===== config.mk =====
export PLATFORM = ihp-sg13g2
export DESIGN_NAME = pwm_generator
export DESIGN_NICKNAME = d
export VERILOG_FILES = /design/src/rtl/pwm_generator.sv
export SDC_FILE = /design/constraint.sdc
export NUM_CORES = 1
export LEC_CHECK = 0
export BUFFER_PORTS_ARGS = -buffer_cell sg13g2_buf_2
export CAP_MARGIN = 20
export CELL_PAD_IN_SITES_DETAIL_PLACEMENT = 2
export CELL_PAD_IN_SITES_GLOBAL_PLACEMENT = 2
export CORE_MARGIN = 20
export CORE_UTILIZATION = 40
export CTS_BUF_LIST = sg13g2_buf_4
export CTS_CLUSTER_SIZE = 4
export DETAILED_ROUTE_END_ITERATION = 10
export PLACE_DENSITY_LB_ADDON = 0.15
export REMOVE_ABC_BUFFERS = 1
export SYNTH_ARGS = -nofsm -noshare
export SYNTH_HDL_FRONTEND = slang
export SYNTH_SLANG_ARGS = --single-unit

===== constraint.sdc =====
create_clock -name clk -period 1.5 [get_ports clk]
set_input_delay 0.075 -clock clk [delete_from_list [all_inputs] [get_ports clk]]
set_output_delay 0.075 -clock clk [all_outputs]
set_load 0.02 [all_outputs]

===== src/rtl/pwm_generator.sv =====
// pwm_generator: tick-driven PWM with period-boundary duty sampling; optional dead-time complementary output (PWM_DEADTIME_EN).
module pwm_generator #(
  parameter int WIDTH = 8,
  parameter int DEAD = 2
) (
  input  logic             clk,
  input  logic             reset,
  input  logic             enable,
  input  logic [WIDTH-1:0] duty,
  output logic             pwm_out,
  output logic             pwm_n,
  output logic             period_done
);
  logic [WIDTH-1:0] cnt, duty_s, cnt_next, duty_eff;
  logic wrap;
  assign cnt_next = cnt + 1'b1;
  assign wrap = &cnt;
  assign duty_eff = wrap ? duty : duty_s;
  always_ff @(posedge clk) begin
    if (reset) begin
      cnt <= '0;
      duty_s <= '0;
      pwm_out <= 1'b0;
      period_done <= 1'b0;
    end else begin
      period_done <= enable & wrap;
      if (enable) begin
        cnt <= cnt_next;
        pwm_out <= cnt_next < duty_eff;
        if (wrap) duty_s <= duty;
      end
    end
  end
`ifdef PWM_DEADTIME_EN
  // widened by one bit so duty+DEAD cannot wrap
  localparam logic [WIDTH:0] DW = (WIDTH+1)'(DEAD);
  localparam logic [WIDTH:0] TOP = (WIDTH+1)'((1 << WIDTH) - DEAD);
  logic [WIDTH:0] nx, lo;
  assign nx = {1'b0, cnt_next};
  assign lo = {1'b0, duty_eff} + DW;
  always_ff @(posedge clk) begin
    if (reset) pwm_n <= 1'b0;
    else if (enable) pwm_n <= (nx >= lo) && (nx < TOP);
  end
`else
  assign pwm_n = 1'b0;
`endif
endmodule


---- Word level (Yosys, flattened, before mapping) ----
Index checks and enable logic that the tools add are counted.
cells by class
  $add $sub $neg .......................... 1
  magnitude comparators ................... 1
  multiplexer cells ....................... 1
  bitwise gates (word level) .............. 1
  reductions and logical operators ........ 1
operators with widths
  operator             count
  $add 8x1->8 const B  1
  $lt 8x8->1           1
  $mux 8               1
  $reduce_and 8->1     1
  $and 1x1->1          1
word-level totals
  bits in registers ....................... 18
  bits of input ports ..................... 11
  output and inout port bits .............. 3

---- Longest topological paths before layout ----
  depth in word-level cells ............... 3
  mapped depth ............................ 8
  depth with buffers taken out ............ 6

---- Worst setup path after synthesis ----
Ideal clock, no wire load.
  path kind ............................... register -> register
  from .................................... register cnt[0]
  to ...................................... register pwm_out
  setup time .............................. 0.129 ns
  data arrival time ....................... 1.049 ns
  setup slack ............................. 0.322 ns
  stages on the path, launching flop included .. 8
  buffers on the path ..................... 1
  clock period less this slack ............ 1.178 ns
  cells stage by stage .................... dfrbpq_1 buf_16 and4_2 and3_2 nand4_1 a221oi_1 a21o_1 a21oi_1
between the ends
  word-level cells in the longest chain between the ends .. 3
RTL lines
  element                                                              line  text
  start, declared                                                      14    logic [WIDTH-1:0] cnt, duty_s, cnt_next, duty_eff;
  start signal, assigned                                               28    cnt <= cnt_next;
  parallel branches: the longest is 2 deep, another holds $add 8x1->8  -
  $lt 8x8->1 *                                                         29    pwm_out <= cnt_next < duty_eff;
  end signal, assigned                                                 29
  end, declared                                                        10    output logic pwm_out,
Every way passes the cells marked *.
A chain may end at the register's enable or synchronous reset.

---- Final worst setup path ----
  from .................................... register cnt[7]
  to ...................................... register pwm_out
The elaborated chain is that of the path after synthesis.

==> impl_metrics.csv <==
group,metric,value,unit
timing,rsz0062_at_grt,"false",
finish,final_cell_mix,"18 x tiehi, 14 x nor2_1, 14 x dfrbpq_1",
floorplan,ios,14,
route,drtAntennaViolNets,0,
setup_path,critPathMaxStageDelay,0.27,ns
timing,final.setup.tns,0,ns
clocking,cts_sinks,18,
grt,grt_max_degree,9,
floorplan,tapCellCount,0,
clocking,clk_pin_slew,0.04,ns
placement,dp_hpwl,3.656,mm
timing,fin_crit,1.382,ns
route,remaining_drc_errors,0,
synthesis,synth_cell_type_count,32,
finish,drive_gt1_frac,0.1429,
finish,final_common_cell,"tiehi",
grt,grt_use_total,0.05114,
synthesis,yosys_warnings,1,
floorplan,die_h,114.8,um
synthesis,netlist_area,0.002239,mm2
timing,skew,0.001677,ns
placement,preCtsSetupSlack,0.1350,ns
synthesis,synth_seq_cells,18,
timing,drv_slew,0,
finish,diodes,0,
run_status,status,"finished clean",
timing,maxSlewHeadroom,0.9064,
timing,drv_fanout,0,
clocking,cts_tree,"done",
placement,numPortBuffers,12,
floorplan,die-area,0.01318,mm2
floorplan,initial_core_util,0.4190,
setup_path,path_cells,"and4_2, nand2_1, a221oi_1, nand2_1, a221oi_1, a21oi_1",
synthesis,synth_area_leaders,"dfrbpq_1 39%, mux2_1 6.5%, o21ai_1 5.3%",
timing,setup_viol,0,
grt,gr-total-overflow,0,
route,wire_per_inst,25.20,um
route,routed-via-count,1046,
synthesis,synth_top_cell_by_area,"dfrbpq_1",
route,drt-initial-drc-count,83,
clocking,cts_buffer_depth,2,
floorplan,die-width,114.8,um
synthesis,synth_cells,145,
min_path,hold_class,"input port to flip-flop",
floorplan,std_cell_rows,19,
finish,area_delta_synth_final,11.18,%
synthesis,postSynthAreaPerCell,15.44,um2
power_and_ir_drop,power,0.9440,mW
clocking,clk_latency,0.19,ns
clocking,htreeDepth,2,
finish,fin_area,0.002489,mm2
timing,tightestPinTransition,0.2346,ns
synthesis,yosysSeqAreaShare,0.3938,
power_and_ir_drop,p_leak,182.4,nW
grt,grt_first_pass_wirelength,7.178,mm
setup_path,crit_type,"flip-flop to flip-flop",
timing,whs,0.03315,ns
power_and_ir_drop,powerDensity,379.2,mW/mm2
setup_path,crit_arrival,1.44,ns
clocking,cts_made_buffers,5,
route,totalWireLength,4.587,mm
clocking,clockRootBuffer,"buf_4",
grt,grt_pass1_vias,1118,
finish,final_nets,193,
grt,antenna_found_initial,0,
timing,hold_viol,0,
clocking,postCtsHoldBufs,0,
timing,fmax,723.4,MHz
synthesis,synth_top_area_frac,0.3938,
route,first_pass_iters,4,
setup_path,cp_data_required_time,1.56,ns
route,vias_per_cell,5.747,
placement,placed_area,0.002397,mm2
timing,min_period_over_period,0.9215,
power_and_ir_drop,ir_drop,0.002491,V
setup_path,path_buf_inv,0,
timing,fin_ws,0.1177,ns
floorplan,core-area,0.005343,mm2
job,maxCapViolations,0,
setup_path,crit_family,"compound AO/OA/AOI/OAI gates",
placement,gp_congestion,0.4729,
setup_path,start_kind,"flip-flop",
setup_path,path_max_fanout,6,
setup_path,cp-end-kind,"flip-flop",
setup_path,cp_slowest_cell,"and4_2",
[cell type report]
cell class                 instances  area [um2]
clock buffer                       5       72.58
clock inverter                     2       10.89
fill                             364        2854
inverter                           4       21.77
multi-input combinational        111        1161
sequential                        18       889.1
tie                               19       137.9
timing repair buffer              23       196.0
[cells in the mapped netlist, drive strengths merged]
cell,number
nand2b,5
nor4,2
a221oi,4
nor3,4
xnor2,3
tielo,1
nand4,8
and4,2
mux2,8
nand3,6
and2,10
nand2,10
or2,1
o21ai,13
a21o,2
nand3b,1
nor2b,3
buf,10
nor2,14
a21oi,6
tiehi,1
and3,4
dfrbpq,18
inv,4
xor2,5
[cell families after synthesis]
| group | share of synthesized area |
|---|---|
| XOR/XNOR | 0.05186 |
| flip-flops | 0.3938 |
| multiplexers | 0.06483 |
| other | 0.006483 |
| AND/OR/NAND/NOR | 0.2869 |
| AO/OA/AOI/OAI | 0.1143 |
| buffers and inverters | 0.08185 |
[worst reg2reg max path: stages (launching register included)]
cell and delay [ns]:
dfrbpq_1 0.26, and4_2 0.27, nand2_1 0.09, a221oi_1 0.19, nand2_1 0.11, a221oi_1 0.23
a21oi_1 0.11
[state kept, by name, summed over array words and instances, names as in the netlist]
register     flops
period_done      1
duty_s           8
cnt              8
pwm_out          1
[where the power goes]
part / switching, mW / internal, mW / total (mW)
clock network: 0.113 / 0.126 / 0.240
logic: 0.0250 / 0.0158 / 0.0409
registers: 0.00679 / 0.657 / 0.663
[metrics by stage]
stage,utilization,cells
4_1_cts,0.4642,182
2_1_floorplan,-,152
5_1_grt,0.4659,182
3_5_place_dp,0.4486,175
6_report,0.4659,182
3_3_place_gp,0.4486,175
[path summary, 6_finish.rpt]
kind / from / to / slack (ns) / depth (start not counted)
worst max-delay path: cnt[7] / pwm_out / 0.12 / 6
worst min-delay path: reset / duty_s[7] / 0.03 / 2
worst max register to register: cnt[7] / pwm_out / 0.12 / 6
worst min register to register: cnt[0] / cnt[0] / 0.38 / 2
[repair_timing]
action | CTS | global route
setup endpoints to repair | 0 | 1
resized for setup | 0 | 5
setup buffers | 0 | 0
[layer usage]
metal | track usage | vias up | wire (um)
Metal1 | - | 577 | -
Metal2 | 0.1421 | 455 | 2782
Metal3 | 0.07159 | 14 | 1743
Metal4 | 0 | 0 | 61
Metal5 | 0 | - | 0
Power figures use the tool's default switching activity.
